==> config.mk <==
export PLATFORM = asap7
export DESIGN_NAME = mcc_adder_pipe_flat
export DESIGN_NICKNAME = d
export VERILOG_FILES = /design/src/rtl/mcc_adder_pipe_pkg.sv /design/src/rtl/mcc_adder_pipe_if.sv /design/src/rtl/mcc_slice.sv /design/src/rtl/mcc_adder_pipe.sv /design/src/flat_wrapper.sv
export SDC_FILE = /design/constraint.sdc
export NUM_CORES = 1
export LEC_CHECK = 0
export BUFFER_PORTS_ARGS = -buffer_cell BUFx3_ASAP7_75t_R
export CAP_MARGIN = 20
export CORE_UTILIZATION = 40
export CORNER = TC
export CTS_BUF_LIST = BUFx8_ASAP7_75t_R
export DETAILED_ROUTE_END_ITERATION = 6
export PLACE_DENSITY = 0.56
export SYNTH_ARGS = -nofsm -noshare
export SYNTH_HDL_FRONTEND = slang
export SYNTH_SLANG_ARGS = --single-unit
==> constraint.sdc <==
# times in ps, capacitances in fF
create_clock -name clk -period 350 [get_ports clk]
set_input_delay 17.5 -clock clk [delete_from_list [all_inputs] [get_ports clk]]
set_output_delay 17.5 -clock clk [all_outputs]
set_load 10 [all_outputs]
==> src/rtl/mcc_adder_pipe_pkg.sv <==
`default_nettype none
// +--------------------------------------------------------------------+
// | mcc_adder_pipe_pkg : shared defaults and helpers for the pipelined   |
// | Manchester-carry adder.                      Revision: 1.0           |
// +--------------------------------------------------------------------+
package mcc_adder_pipe_pkg;

    localparam int DEF_WIDTH = 16;
    localparam int DEF_BLK   = 4;
    localparam int DEF_SLICE = 4;

    typedef enum logic {
        OP_ADD = 1'b0,
        OP_SUB = 1'b1
    } op_e;

    function automatic int nstage(input int width, input int slice);
        return width / slice;
    endfunction

endpackage
`default_nettype wire

==> src/rtl/mcc_adder_pipe_if.sv <==
`default_nettype none
// +--------------------------------------------------------------------+
// | mcc_adder_pipe_if : operand/result handshake bundle.                 |
// |                                              Revision: 1.0           |
// +--------------------------------------------------------------------+
interface mcc_adder_pipe_if
    import mcc_adder_pipe_pkg::*;
#(
    parameter int WIDTH = DEF_WIDTH
);
    logic             in_valid;
    logic             in_ready;
    logic [WIDTH-1:0] a;
    logic [WIDTH-1:0] b;
    logic             cin;
    logic             sub;
    logic             out_valid;
    logic             out_ready;
    logic [WIDTH-1:0] sum;
    logic             cout;
    logic             ovf;

    modport master (
        output in_valid, a, b, cin, sub, out_ready,
        input  in_ready, out_valid, sum, cout, ovf
    );

    modport slave (
        input  in_valid, a, b, cin, sub, out_ready,
        output in_ready, out_valid, sum, cout, ovf
    );
endinterface
`default_nettype wire

==> src/rtl/mcc_slice.sv <==
`default_nettype none
// +--------------------------------------------------------------------+
// | mcc_slice : combinational SLICE-bit slice of BLK-bit Manchester      |
// | carry groups.                                Revision: 1.0           |
// +--------------------------------------------------------------------+
module mcc_slice #(
    parameter int SLICE = 4,
    parameter int BLK   = 4
) (
    input  logic [SLICE-1:0] a,
    input  logic [SLICE-1:0] b,
    input  logic             ci,
    output logic [SLICE-1:0] s,
    output logic             co,
    output logic             cmsb
);
    localparam int NGRP = SLICE / BLK;

    logic [SLICE-1:0] p;
    logic [SLICE-1:0] g;
    logic             carry;

    assign p = a ^ b;
    assign g = a & b;

    // Carry walks each group's chain in turn; cmsb taps the carry entering the top bit.
    always_comb begin
        carry = ci;
        s     = '0;
        cmsb  = 1'b0;
        for (int j = 0; j < NGRP; j++) begin
            for (int i = 0; i < BLK; i++) begin
                if (j * BLK + i == SLICE - 1) begin
                    cmsb = carry;
                end
                s[j*BLK+i] = p[j*BLK+i] ^ carry;
                carry      = g[j*BLK+i] | (p[j*BLK+i] & carry);
            end
        end
        co = carry;
    end
endmodule
`default_nettype wire

==> src/rtl/mcc_adder_pipe.sv <==
`default_nettype none
// +--------------------------------------------------------------------+
// | mcc_adder_pipe : skewed pipelined add/sub, one slice per stage,      |
// | bubble-collapsing valid/ready.               Revision: 1.0           |
// +--------------------------------------------------------------------+
module mcc_adder_pipe
    import mcc_adder_pipe_pkg::*;
#(
    parameter int WIDTH = DEF_WIDTH,
    parameter int BLK   = DEF_BLK,
    parameter int SLICE = DEF_SLICE
) (
    input  logic            clk,
    input  logic            rst_n,
    mcc_adder_pipe_if.slave bus
);
    localparam int NSTAGE = nstage(WIDTH, SLICE);

    if ((WIDTH % SLICE) != 0 || (SLICE % BLK) != 0 || NSTAGE < 2) begin : g_param_check
        $error("mcc_adder_pipe: WIDTH/SLICE/BLK combination not supported");
    end

    logic [WIDTH-1:0] b_eff;
    logic             c0;
    logic [NSTAGE:1]  v;
    logic [NSTAGE:1]  rdy;
    logic [WIDTH-1:0] s_q [1:NSTAGE];
    logic             c_q [1:NSTAGE];
    logic [WIDTH-1:0] a_q [1:NSTAGE-1];
    logic [WIDTH-1:0] b_q [1:NSTAGE-1];
    logic             ovf_q;

    assign b_eff = (bus.sub == OP_SUB) ? ~bus.b : bus.b;
    assign c0    = bus.cin ^ bus.sub;

    // A stage may advance if the one after it advances or it holds no beat.
    always_comb begin
        rdy[NSTAGE] = bus.out_ready | ~v[NSTAGE];
        for (int k = NSTAGE - 1; k >= 1; k--) begin
            rdy[k] = rdy[k+1] | ~v[k];
        end
    end

    for (genvar k = 1; k <= NSTAGE; k++) begin : g_stg
        logic [WIDTH-1:0] a_in;
        logic [WIDTH-1:0] b_in;
        logic [WIDTH-1:0] s_in;
        logic [WIDTH-1:0] s_nxt;
        logic             c_in;
        logic             v_in;
        logic [SLICE-1:0] sl_sum;
        logic             sl_co;
        logic             sl_cmsb;

        if (k == 1) begin : g_first
            assign a_in = bus.a;
            assign b_in = b_eff;
            assign s_in = '0;
            assign c_in = c0;
            assign v_in = bus.in_valid;
        end else begin : g_next
            assign a_in = a_q[k-1];
            assign b_in = b_q[k-1];
            assign s_in = s_q[k-1];
            assign c_in = c_q[k-1];
            assign v_in = v[k-1];
        end

        mcc_slice #(
            .SLICE (SLICE),
            .BLK   (BLK)
        ) u_slice (
            .a    (a_in[(k-1)*SLICE +: SLICE]),
            .b    (b_in[(k-1)*SLICE +: SLICE]),
            .ci   (c_in),
            .s    (sl_sum),
            .co   (sl_co),
            .cmsb (sl_cmsb)
        );

        always_comb begin
            s_nxt                          = s_in;
            s_nxt[(k-1)*SLICE +: SLICE]    = sl_sum;
        end

        always_ff @(posedge clk or negedge rst_n) begin
            if (!rst_n) begin
                v[k]   <= 1'b0;
                s_q[k] <= '0;
                c_q[k] <= 1'b0;
            end else if (rdy[k]) begin
                v[k]   <= v_in;
                s_q[k] <= s_nxt;
                c_q[k] <= sl_co;
            end
        end

        if (k < NSTAGE) begin : g_ops
            always_ff @(posedge clk or negedge rst_n) begin
                if (!rst_n) begin
                    a_q[k] <= '0;
                    b_q[k] <= '0;
                end else if (rdy[k]) begin
                    a_q[k] <= a_in;
                    b_q[k] <= b_in;
                end
            end
        end else begin : g_last
            always_ff @(posedge clk or negedge rst_n) begin
                if (!rst_n) begin
                    ovf_q <= 1'b0;
                end else if (rdy[k]) begin
                    ovf_q <= sl_cmsb ^ sl_co;
                end
            end
        end
    end

    assign bus.in_ready  = rdy[1];
    assign bus.out_valid = v[NSTAGE];
    assign bus.sum       = s_q[NSTAGE];
    assign bus.cout      = c_q[NSTAGE];
    assign bus.ovf       = ovf_q;
endmodule
`default_nettype wire
==> src/flat_wrapper.sv <==
// flat-port wrapper written by rule: the top's interface ports become plain ports
module mcc_adder_pipe_flat import mcc_adder_pipe_pkg::*;
#(
    parameter int WIDTH = DEF_WIDTH,
    parameter int BLK   = DEF_BLK,
    parameter int SLICE = DEF_SLICE
)
  (clk, rst_n, bus_in_valid, bus_a, bus_b, bus_cin, bus_sub, bus_out_ready, bus_in_ready, bus_out_valid, bus_sum, bus_cout, bus_ovf);
  mcc_adder_pipe_if #(.WIDTH(WIDTH)) bus_i ();
  input  logic clk;
  input  logic rst_n;
  input wire logic [$bits(bus_i.in_valid)-1:0] bus_in_valid;
  input wire logic [$bits(bus_i.a)-1:0] bus_a;
  input wire logic [$bits(bus_i.b)-1:0] bus_b;
  input wire logic [$bits(bus_i.cin)-1:0] bus_cin;
  input wire logic [$bits(bus_i.sub)-1:0] bus_sub;
  input wire logic [$bits(bus_i.out_ready)-1:0] bus_out_ready;
  output wire logic [$bits(bus_i.in_ready)-1:0] bus_in_ready;
  output wire logic [$bits(bus_i.out_valid)-1:0] bus_out_valid;
  output wire logic [$bits(bus_i.sum)-1:0] bus_sum;
  output wire logic [$bits(bus_i.cout)-1:0] bus_cout;
  output wire logic [$bits(bus_i.ovf)-1:0] bus_ovf;
  assign bus_i.in_valid = bus_in_valid;
  assign bus_i.a = bus_a;
  assign bus_i.b = bus_b;
  assign bus_i.cin = bus_cin;
  assign bus_i.sub = bus_sub;
  assign bus_i.out_ready = bus_out_ready;
  assign bus_in_ready = bus_i.in_ready;
  assign bus_out_valid = bus_i.out_valid;
  assign bus_sum = bus_i.sum;
  assign bus_cout = bus_i.cout;
  assign bus_ovf = bus_i.ovf;
  mcc_adder_pipe #(.WIDTH(WIDTH), .BLK(BLK), .SLICE(SLICE)) u_core (.clk(clk), .rst_n(rst_n), .bus(bus_i));
endmodule
==> summary.md, run 1 <==
| Metric | Value |
|---|---|
| Num CTS Buffers | `9` |
| Number of global-route vias before repair | `3530` |
| Gr usage total | `5.71%` |
| Hold Path Class | `primary input to asynchronous set/reset pin` |
| Port bufs | `57` |
| Avg Cell Area, Syn | `0.163 µm²` |
| WP data arrival | `369 ps` |
| FP Rows | `47` |
| Area Growth Syn to Fin | `22.5%` |
| M3 Wirelength | `421 µm` |
| Max Freq | `3010 MHz` |
| Post-route minimum period | `332 ps` |
| Async SR Flop Fraction | `100%` |
| Worst R2R Start | `u_core.g_stg[4].b_in[12]` |
| Max VDD drop | `3.05 mV` |
| Worst Skew | `2.88 ps` |
| TritonCTS Sinks | `97` |
| Reg2reg path depth | `11` |
| Die Ht | `14.9 µm` |
| Starting density of the core | `40.8%` |
| Worst rel slew slack | `41.0%` |
| Die area | `221 µm²` |
| Setup violators final | `0` |
| Via density | `5.39` |
| Setup Crit Path Kind | `register to register` |
| CP Data Required Time | `387 ps` |
| CTS max path bufs | `2` |
| CP Capture Point | `u_core.bus.ovf` |
| 1st-iter DRT viols | `82` |
| Post-layout util | `50.0%` |
| CP startpoint kind | `register` |
| Synth warnings | `1` |
| Clk slew on worst S/H paths | `17 ps` |
| Fraction of layout cells with a size suffix above 1 | `33.6%` |
| CTS tree | `built` |
| H-tree depth | `3` |
| Worst Tran Pin Value | `189 ps` |
| Final wirelength | `946 µm` |
| Gpl congestion | `0.522` |
| Clk root buf | `BUFx8` |
| P per Cell Area | `14300 mW/mm²` |
| I/O pins | `58` |
| Final #Nets | `639` |
| Post-synthesis sequential area ratio | `55.5%` |
| Pin count of the biggest net entering global routing | `60` |
| Max_cap viols | `0` |
| Pleak | `0.0489 µW` |
| GRT overflow | `0` |
| DRC violations left | `0` |
| Seq cells post-synth | `97` |
| Worst R2R End | `u_core.bus.ovf` |
| Post-DP HPWL | `702 µm` |
| Clock latency on the worst-skew pair | `54 ps` |
| Post-synth top flop | `DFFASRHQNx1` |
| Synthesized instance count | `407` |
| RSZ-0062 raised after global routing | `no` |
| # diodes | `0` |
| WL M2 | `412 µm` |
| Type of element capturing the critical path | `register` |
| Outcome | `complete, but fails checks` |
| First-pass GRT wire length | `1660 µm` |
| Final Hold Fails | `1` |
| TNS Setup | `0 ps` |
| Failing checks | `negative hold slack` |
| Layout fillers | `894` |
| 1st-pass router iterations | `4` |
| CP startpoint | `u_core.g_stg[4].b_in[12]` |
| Routed length on M4 | `75 µm` |
| CP max FO | `2` |
| Final Slew Violations | `0` |
| ANT nets after route | `0` |
| Die W | `14.9 µm` |
| Fin Hold WS | `-1.53 ps` |
| R2R setup slack | `18 ps` |
| DR WL/cell | `1.39 µm` |
| Post-synthesis cell area | `66.2 µm²` |
| Final Cycle Share | `94.9%` |
| Yosys cell types | `24` |
| Core Area | `162 µm²` |
| Via count | `3683` |
==> stage by stage <==
step | hold slack [ps] | worst slack, ps | total power (µW) | instance area (µm²) | instances
final | -1.53 | 17.9 | 1160 | 81.2 | 683
after global routing | 1.48 | 2.36 | 1210 | 81.2 | 683
after CTS | 2.25 | 3.85 | 1170 | 80.8 | 682
after detailed placement | 40.8 | 8.63 | 969 | 77.0 | 640
after global placement | 40.7 | 15.6 | 964 | 77.0 | 640
after floorplan | -3.66 | 17.5 | 886 | 70.4 | 503
==> registers in the layout, indices dropped and copies added (netlist names) <==
name	cells
u_core.g_stg.a_in	24
u_core.g_stg.b_in	24
u_core.g_stg.s_in	24
u_core.bus.sum	16
u_core.g_stg.c_in	3
u_core.g_stg.v_in	3
u_core.bus.cout	1
u_core.bus.out_valid	1
u_core.bus.ovf	1
==> critical path, cell delays in order, from the launching register on <==
cell	delay, ps
DFFASRHQNx1	55
INVx1	18
FAx1	26
INVx1	19
FAx1	24
INVx1	17
FAx1	28
INVx1	19
FAx1	32
XNOR2x2	44
NAND2x1	10
OA21x2	23
==> what timing repair did <==
action                                  in CTS  in global routing
gates resized for setup                      0                  3
endpoints found under the setup margin       0                  2
hold endpoints to repair                    71                  0
setup buffers                                0                  1
hold buffers                                27                  0
==> worst min path at each step <==
stage	from	end	slack (ps)	cells after the start
global route	bus_b[13]	u_core.g_stg[2].b_in[13]	1	3
finish	rst_n	u_core.g_stg[2].a_in[12]	-2	2
CTS	bus_b[14]	u_core.g_stg[2].b_in[14]	2	3
floorplan	rst_n	u_core.bus.cout	-4	0
detailed placement	bus_a[13]	u_core.g_stg[2].a_in[13]	41	2
global placement	bus_a[8]	u_core.g_stg[2].a_in[8]	41	2
==> where the power goes <==
group	total, µW	switching [µW]	internal (µW)
clock	198	106	92.4
combinational	472	269	203
sequential	490	54.1	436
==> metal layers <==
layer  share of wire [%]  vias up  track usage [%]
M1                     -     1466                -
M2                    44     2038             13.8
M3                    45      145             10.1
M4                   7.9       34             1.94
M5                   3.8        0             2.55
M6                     0        0                0
M7                     0        -                0
==> cell usage in the layout, fill, tap and decap left out <==
master and n:
AND2x2 33, AND2x4 2, AO21x1 24, AO21x2 2, AOI21x1 31, BUFx2 27, BUFx3 62, BUFx6f 2
BUFx8 9, CKINVDCx8 1, DFFASRHQNx1 97, FAx1 16, INVx1 61, INVx2 2, INVx5 1, NAND2x1 39
NOR2x1 24, NOR2x2 1, OA21x2 36, OR2x2 2, OR3x1 1, OR4x1 1, TIEHIx1 97, XNOR2x2 2
XOR2x2 16
==> synth_stat cells, types with 15 or more instances <==
| cell | count | area, µm² |
|---|---|---|
| XOR2x2 | 16 | 2.57 |
| INVx1 | 58 | 2.54 |
| AO21x1 | 24 | 2.10 |
| AOI21x1 | 31 | 3.62 |
| FAx1 | 16 | 3.27 |
| OA21x2 | 36 | 3.67 |
| DFFASRHQNx1 | 97 | 36.8 |
| NAND2x1 | 39 | 3.41 |
| AND2x2 | 33 | 2.89 |
| BUFx2 | 15 | 1.09 |
| NOR2x1 | 24 | 2.10 |
==> cell type report <==
cell class                 count  area, µm²  share of cell area [%]
clock buffer                   9       1.57                    1.94
clock inverter                 6      0.350                   0.431
inverter                      59       2.86                    3.52
multi-input combinational    230       24.9                    30.7
sequential                    97       36.8                    45.3
tap                           94       2.74                    3.38
tie                           97       4.24                    5.23
timing repair buffer          91       7.68                    9.47
==> cells by family (layout without fill, tap and decap cells) <==
group / after synthesis / after routing / share of synthesized area (%)
other: 1 / 97 / 0.0660
adder cells (fa/ha/maj): 16 / 16 / 4.93
AO/OA/AOI/OAI: 93 / 93 / 14.5
buffers and inverters: 79 / 165 / 6.76
flip-flops: 97 / 97 / 55.5
XOR/XNOR: 18 / 18 / 4.36
AND/OR/NAND/NOR: 103 / 103 / 13.9
No activity file was read; power rests on OpenSTA's default activity.
==> run 2, diff against run 1 <==
- SYNTH_HIERARCHICAL: default -> 1
- SYNTH_MINIMUM_KEEP_SIZE: default -> 0
==> run 2 against run 1 <==
Clock skew increased by 0.28 ps; critical endpoint is now u_core/bus.ovf; clock power increased by 5%; power increased by 2.4%; non-clock buffer count increased by 1; utilization decreased by 1.0 points; flip-flop and latch count unchanged; cell area increased by 2.2%; fmax decreased by 0.95%; global-route usage increased by 0.16 points; hold slack improved by 3.7 ps; the run now ends clean; register-to-register slack got worse by 3 ps; area after synthesis increased by 4.3%.
==> summary.md, run 2 <==
| Metric | Value |
|---|---|
| Starting density of the core | `40.8% (about the same)` |
| Layout fillers | `942 (+5.4%)` |
| Final Worst Setup Slack | `14.7 ps (-3.20 ps)` |
| Core Area | `169 µm² (+4.3%)` |
| # resized after CTS | `0 (unchanged)` |
| Yosys cell types | `23 (-4.2%)` |
| RSZ-0062 raised after global routing | `yes` |
| 1st-pass router iterations | `2 (-2)` |
| Post-synth top flop | `DFFASRHQNx1` |
| Port bufs | `57 (unchanged)` |
| Post-synthesis sequential area ratio | `53.2% (-2.3 points)` |
| Seq cells post-synth | `97 (unchanged)` |
| FP Rows | `48 (+2.1%)` |
| Area Growth Syn to Fin | `20.1%` |
| 1st-iter DRT viols | `71 (-13%)` |
| Post-DP HPWL | `715 µm (+2.0%)` |
| CP Data Required Time | `389 ps (+2 ps)` |
| Setup Crit Path Kind | `register to register` |
| Max_cap viols | `0 (unchanged)` |
| CTS tree | `built` |
| Switching Fraction | `37.7% (+0.72 points)` |
| Gr usage total | `5.87% (+0.16 points)` |
| Synthesized instance count | `430 (+5.7%)` |
| Type of element capturing the critical path | `register` |
| DRC violations left | `0 (unchanged)` |
| I/O pins | `58 (unchanged)` |
| DR WL/cell | `1.40 µm (+0.75%)` |
| Slowest cell on crit path | `DFFASRHQNx1` |
| Pin count of the biggest net entering global routing | `61 (+1.7%)` |
| CP max FO | `2 (unchanged)` |
| Final Slew Violations | `0 (unchanged)` |
| Most frequent cells in the layout | `DFFASRHQNx1, TIEHIx1, BUFx3, INVx1, NOR2x1` |
| ANT nets after route | `0 (unchanged)` |
| Final wirelength | `988 µm (+4.4%)` |
| Max Freq | `2980 MHz (-0.95%)` |
| Setup bufs post-CTS | `0 (unchanged)` |
| P_int | `740 µW (+1.2%)` |
| Fraction of layout cells with a size suffix above 1 | `39.4% (+5.8 points)` |
| Final Hold Fails | `0 (-1)` |
| Via density | `5.33 (-1.1%)` |
| Clock latency on the worst-skew pair | `54 ps (about the same)` |
| Post-synthesis cell area | `69.1 µm² (+4.3%)` |
| Die Ht | `15.1 µm (+1.8%)` |
| Worst rel slew slack | `48.1% (+7.1 points)` |
| Switch Pwr | `448 µW (+4.4%)` |
| CTS max path bufs | `2 (unchanged)` |
| Clk slew on worst S/H paths | `17 ps (about the same)` |
| Most frequent cell after synthesis | `DFFASRHQNx1` |
| Synth top cells by count | `DFFASRHQNx1, INVx1, NOR2x1, INVx3, NAND2x1` |
| Yosys top cell area share | `53.2% (-2.3 points)` |
| Post-route minimum period | `335 ps (+3.20 ps)` |
| Hold Path Class | `primary input to register` |
| Pre-CTS WS | `13.1 ps (+4.44 ps)` |
| # diodes | `0 (unchanged)` |
| Synth warnings | `37 (+36)` |
| Via count | `3775 (+2.5%)` |
| Gpl congestion | `0.532 (+1.9%)` |
| Final #Nets | `661 (+3.4%)` |
| Number of global-route vias before repair | `3687 (+4.4%)` |
| Avg Cell Area, Syn | `0.161 µm² (-1.3%)` |
| Num CTS Buffers | `9 (unchanged)` |
| Final Cycle Share | `95.8% (+0.91 points)` |
| Clk root buf | `BUFx8` |
| Worst Skew | `3.16 ps (+0.283 ps)` |
| Area leader, netlist | `DFFASRHQNx1` |
| Comb power frac | `41.7% (+1.0 points)` |
| Async SR Flop Fraction | `100% (unchanged)` |
| Die W | `15.1 µm (+1.8%)` |
| Tot Pwr | `1190 µW (+2.4%)` |
| WP data arrival | `374 ps (+5 ps)` |
| TritonCTS Sinks | `97 (unchanged)` |
| Largest cells by area after synthesis | `DFFASRHQNx1, NOR2x1, FAx1, AO21x2, XOR2x2` |
| Die area | `229 µm² (+3.7%)` |
| Worst-path cell chain | `INVx1, FAx1, INVx3, FAx1, INVx3, FAx1, INVx3, FAx1, INVx3, XOR2x2, AND2x2, AO21x1` |
| Sequential Power Share | `40.9% (-1.3 points)` |
| Max VDD drop | `3.41 mV (+12%)` |
| First-pass GRT wire length | `1740 µm (+5.0%)` |
| Outcome | `finished clean` |
| CP startpoint kind | `register` |
| Pleak | `0.0506 µW (+3.6%)` |
| GRT overflow | `0 (unchanged)` |
| Setup violators final | `0 (unchanged)` |
| P per Cell Area | `14300 mW/mm² (+0.23%)` |
| H-tree depth | `3 (unchanged)` |
| Delay of the slowest critical-path stage | `62 ps (+7 ps)` |
| Worst Tran Pin Value | `166 ps (-22.9 ps)` |
| Clock power frac | `17.5% (+0.4 points)` |
==> run 2: cell count changes in the layout (fill, tap and decap cells not counted), sizes merged, moves of 7 or more <==
cell / change
OA21: -8
INV: +21
NOR2: +16
AOI21: -11
AO21: +19
NAND2: -7
AND2: -9
==> run 2: what timing repair did <==
item | in CTS | in global routing
setup endpoints to repair | 0 | 1
hold buffers | 27 | 1
hold endpoints to repair | 61 | 1
==> run 2: worst max-delay path: cells and delay by family (launching register included) <==
kind	cells	cell delay, ps
adder cells (fa/ha/maj)	4	122
buffers and inverters	5	67
flip-flops	1	62
XOR/XNOR	1	33
AND/OR/NAND/NOR	1	19
AO/OA/AOI/OAI	1	15
==> run 2: through the flow <==
step	util (%)	instance area (µm²)	instances	TNS, ps	hold WS [ps]
after floorplan	-	73.3	526	0	-3.66
after global placement	46.5	78.8	664	0	38.5
after detailed placement	46.5	78.8	664	0	37.4
after CTS	48.9	82.8	707	0	0.189
after global routing	49.0	82.9	708	-1.52	0.342
final	49.0	82.9	708	0	2.19
==> run 2: kinds of logic (layout without fill, tap and decap cells) <==
| logic type | Yosys count | after routing | synth area share (%) |
|---|---|---|---|
| simple gates | 104 | 104 | 13.4 |
| flops | 97 | 97 | 53.2 |
| xor+xnor | 18 | 18 | 4.18 |
| buf+inv | 101 | 187 | 10.6 |
| other cells | 1 | 97 | 0.0633 |
| compound gates | 93 | 93 | 13.8 |
| fa+ha+maj | 16 | 16 | 4.73 |
==> run 2: layout make-up <==
| class | count | area (µm²) | area share [%] |
|---|---|---|---|
| Clock buffer | 10 | 1.75 | 2.11 |
| Inverter | 79 | 4.39 | 5.29 |
| Tie cell | 97 | 4.24 | 5.12 |
| Tap cell | 96 | 2.80 | 3.38 |
| Multi-Input combinational cell | 231 | 24.9 | 30.1 |
| Sequential cell | 97 | 36.8 | 44.3 |
| Clock inverter | 6 | 0.321 | 0.387 |
| Timing Repair Buffer | 92 | 7.70 | 9.28 |
==> run 2: power groups by stage <==
stage / Combinational [µW] / Sequential, µW / Clock, µW
floorplan: 427 / 487 / 0
global placement: 490 / 494 / 0
detailed placement: 494 / 495 / 0
CTS: 499 / 487 / 213
global route: 521 / 492 / 223
finish: 495 / 486 / 208
==> run 2: worst paths after layout <==
kind                       slack, ps  cells after the start                    start                  endpoint
max                               15                     12     u_core/g_stg[4].c_in            u_core/bus.ovf
min                                2                      3                bus_a[12]  u_core/g_stg[2].a_in[12]
max reg2reg                       15                     12     u_core/g_stg[4].c_in            u_core/bus.ovf
min reg2reg                       57                      1  u_core/g_stg[3].s_in[1]   u_core/g_stg[3].s_in[1]
max in group asynchronous        225                      4                    rst_n   u_core/g_stg[2].b_in[6]
min in group asynchronous         12                      3                    rst_n   u_core/g_stg[3].s_in[7]
==> run 2: layer usage <==
metal | up-vias | GRT usage [%] | routed length (µm)
M7 | - | 0 | 0
M6 | 0 | 0 | 0
M5 | 0 | 2.29 | 39
M4 | 35 | 2.11 | 63
M3 | 126 | 10.1 | 433
M2 | 2098 | 14.6 | 451
M1 | 1516 | - | -
==> run 3, diff against run 2 <==
- CTS_BUF_LIST: BUFx8_ASAP7_75t_R -> BUFx4_ASAP7_75t_R
- SETUP_SLACK_MARGIN: default -> 50.0
==> run 3 against run 2 <==
Global-route usage grew 0.14 points; fmax is essentially flat; critical path depth is the same; combinational power grew 4.2%; cell area grew 2.8%; register-to-register slack is essentially flat; setup slack gained 0.32 ps; wire length grew 5.4%; largest cell class unchanged; final cell count grew 4.5%; die area is the same; sequential share of layout area shrank 1.2 points; clock power shrank 22%; largest power group unchanged.
==> summary.md, run 3 (synthesis gave the netlist of run 2 again) <==
| Metric | Value |
|---|---|
| Area Growth Syn to Fin | `23.5%` |
| Layout fillers | `927 (-1.6%)` |
| Setup Crit Path Kind | `register to register` |
| Max VDD drop | `2.76 mV (-19%)` |
| Hold Path Class | `primary input to asynchronous set/reset pin` |
| Clock latency on the worst-skew pair | `64 ps (+10 ps)` |
| Area occupied by multi-input gates | `24.9 µm² (unchanged)` |
| Routed length on M4 | `61 µm (-3.2%)` |
| Cell Area, Placed | `79.0 µm² (+0.26%)` |
| Post-route minimum period | `335 ps (-0.316 ps)` |
| Starting density of the core | `40.8% (unchanged)` |
| 1st-pass router iterations | `3 (+1)` |
| RSZ-0062 raised after global routing | `yes` |
| Worst Skew | `3.51 ps (+0.343 ps)` |
| Post-DP HPWL | `729 µm (+1.8%)` |
| CTS max path bufs | `2 (unchanged)` |
| WP data arrival | `383 ps (+9 ps)` |
| I/O pins | `58 (unchanged)` |
| Pin count of the biggest net entering global routing | `61 (unchanged)` |
| Port bufs | `57 (unchanged)` |
| Worst-path cell chain | `INVx1, FAx1, INVx3, FAx1, INVx3, FAx1, INVx3, FAx1, INVx3, XOR2x2, AND2x2, AO21x1` |
| Num CTS Buffers | `9 (unchanged)` |
| Worst rel slew slack | `49.9% (+1.8 points)` |
| Gr usage total | `6.02% (+0.14 points)` |
| First-pass GRT wire length | `1790 µm (+2.9%)` |
| Via density | `5.35 (+0.31%)` |
| TNS Setup | `0 ps (unchanged)` |
| Clk slew on worst S/H paths | `25 ps (+8 ps)` |
| 1st-iter DRT viols | `72 (+1.4%)` |
| CP Data Required Time | `398 ps (+9 ps)` |
| CTS tree | `built` |
| TritonCTS Sinks | `97 (unchanged)` |
| Type of element capturing the critical path | `register` |
| Design area | `85.3 µm² (+2.8%)` |
| Slowest cell on crit path | `DFFASRHQNx1` |
| Final Hold Fails | `0 (unchanged)` |
| Max Freq | `2990 MHz (about the same)` |
| Finished Layout Cells | `740 (+4.5%)` |
| Core Area | `169 µm² (unchanged)` |
| Clk root buf | `BUFx4` |
| Final wirelength | `1040 µm (+5.4%)` |
| Worst R2R End | `u_core/bus.ovf` |
| Delay of the slowest critical-path stage | `63 ps (about the same)` |
| H-tree depth | `3 (unchanged)` |
| Reg2reg path depth | `12 (unchanged)` |
| Final Slew Violations | `0 (unchanged)` |
| Buffer and inverter count on the worst path | `5 (unchanged)` |
| Area occupied by registers | `36.8 µm² (unchanged)` |
| Final Cycle Share | `95.7% (about the same)` |
| Gpl congestion | `0.526 (-1.1%)` |
| DRC violations left | `0 (unchanged)` |
| Fraction of layout cells with a size suffix above 1 | `43.2% (+3.8 points)` |
| DR WL/cell | `1.41 µm (+0.81%)` |
| CP startpoint kind | `register` |
| P per Cell Area | `13600 mW/mm² (-5.1%)` |
| GRT overflow | `0 (unchanged)` |
| Die W | `15.1 µm (unchanged)` |
| R2R setup slack | `15 ps (about the same)` |
| Placed Instances | `665 (+0.15%)` |
| Via count | `3958 (+4.8%)` |
| ANT nets after route | `0 (unchanged)` |
| Die Ht | `15.1 µm (unchanged)` |
| CP top delay family | `adder cells` |
| Setup violators final | `0 (unchanged)` |
| Most frequent cells in the layout | `DFFASRHQNx1, TIEHIx1, BUFx3, BUFx2, INVx1` |
| Pleak | `0.0535 µW (+5.8%)` |
| Die area | `229 µm² (unchanged)` |
| Max_cap viols | `0 (unchanged)` |
| Worst R2R Start | `u_core/g_stg[4].c_in` |
| M3 Wirelength | `475 µm (+9.7%)` |
| FP Rows | `48 (unchanged)` |
| Final #Nets | `695 (+5.1%)` |
| Number of global-route vias before repair | `4053 (+9.9%)` |
| # diodes | `0 (unchanged)` |
| Outcome | `finished clean` |
| WL M2 | `463 µm (+2.7%)` |
| Worst Tran Pin Value | `160 ps (-5.68 ps)` |
| CP max FO | `2 (unchanged)` |
[run 3: final cells by class]
class                           count  share of cell area, %
Sequential cell                    97                   43.1
Clock buffer                       12                   1.44
Clock inverter                      2                  0.137
Tap cell                           96                   3.28
Tie cell                           97                   4.98
Timing Repair Buffer              126                   12.6
Inverter                           79                   5.18
Multi-Input combinational cell    231                   29.3
[run 3: timing repair]
| item | in CTS | in global routing |
|---|---|---|
| endpoints found under the setup margin | 5 | 17 |
| setup buffers | 8 | 3 |
| resized for setup | 6 | 2 |
| pin swaps | 2 | 2 |
| hold buffers | 44 | 5 |
| cloned | 0 | 1 |
| endpoints found under the hold margin | 81 | 5 |
[run 3: worst max path at each step]
stage | slack [ps] | cells after the start | from | to
after floorplan | 23 | 12 | u_core/g_stg[4].c_in | u_core/bus.ovf
after global placement | 18 | 12 | u_core/g_stg[4].c_in | u_core/bus.ovf
after detailed placement | 13 | 12 | u_core/g_stg[4].c_in | u_core/bus.ovf
after CTS | 13 | 12 | u_core/g_stg[4].c_in | u_core/bus.ovf
after global routing | 1 | 12 | u_core/g_stg[4].c_in | u_core/bus.ovf
final | 15 | 12 | u_core/g_stg[4].c_in | u_core/bus.ovf
[run 3: metrics by stage]
stage          total power, µW  setup WS, ps  util (%)  hold slack, ps
2_1_floorplan              915          22.5         -           -3.66
3_3_place_gp               985          18.1      46.7            38.8
3_5_place_dp               991          13.4      46.7            37.7
4_1_cts                   1170          13.0      49.8          0.0909
5_1_grt                   1210          1.15      50.4           0.208
6_report                  1160          15.1      50.4            3.44
[run 3: power breakdown]
group | total [µW] | internal [µW] | switching, µW
registers | 483 | 428 | 55.0
logic | 516 | 224 | 292
clock network | 162 | 63.0 | 98.5
total | 1160 | 715 | 445
[run 3: worst min-delay path: stages]
cell,delay [ps]
BUFx2,13
BUFx2,16
BUFx2,16
BUFx3,34
[run 3: metal layers]
| layer | vias up | part of all wire (%) | global-route usage, % |
|---|---|---|---|
| M1 | 1583 | - | - |
| M2 | 2223 | 44 | 14.0 |
| M3 | 115 | 46 | 11.2 |
| M4 | 37 | 5.9 | 1.80 |
| M5 | 0 | 3.8 | 2.67 |
| M6 | 0 | 0 | 0 |
| M7 | - | 0 | 0 |
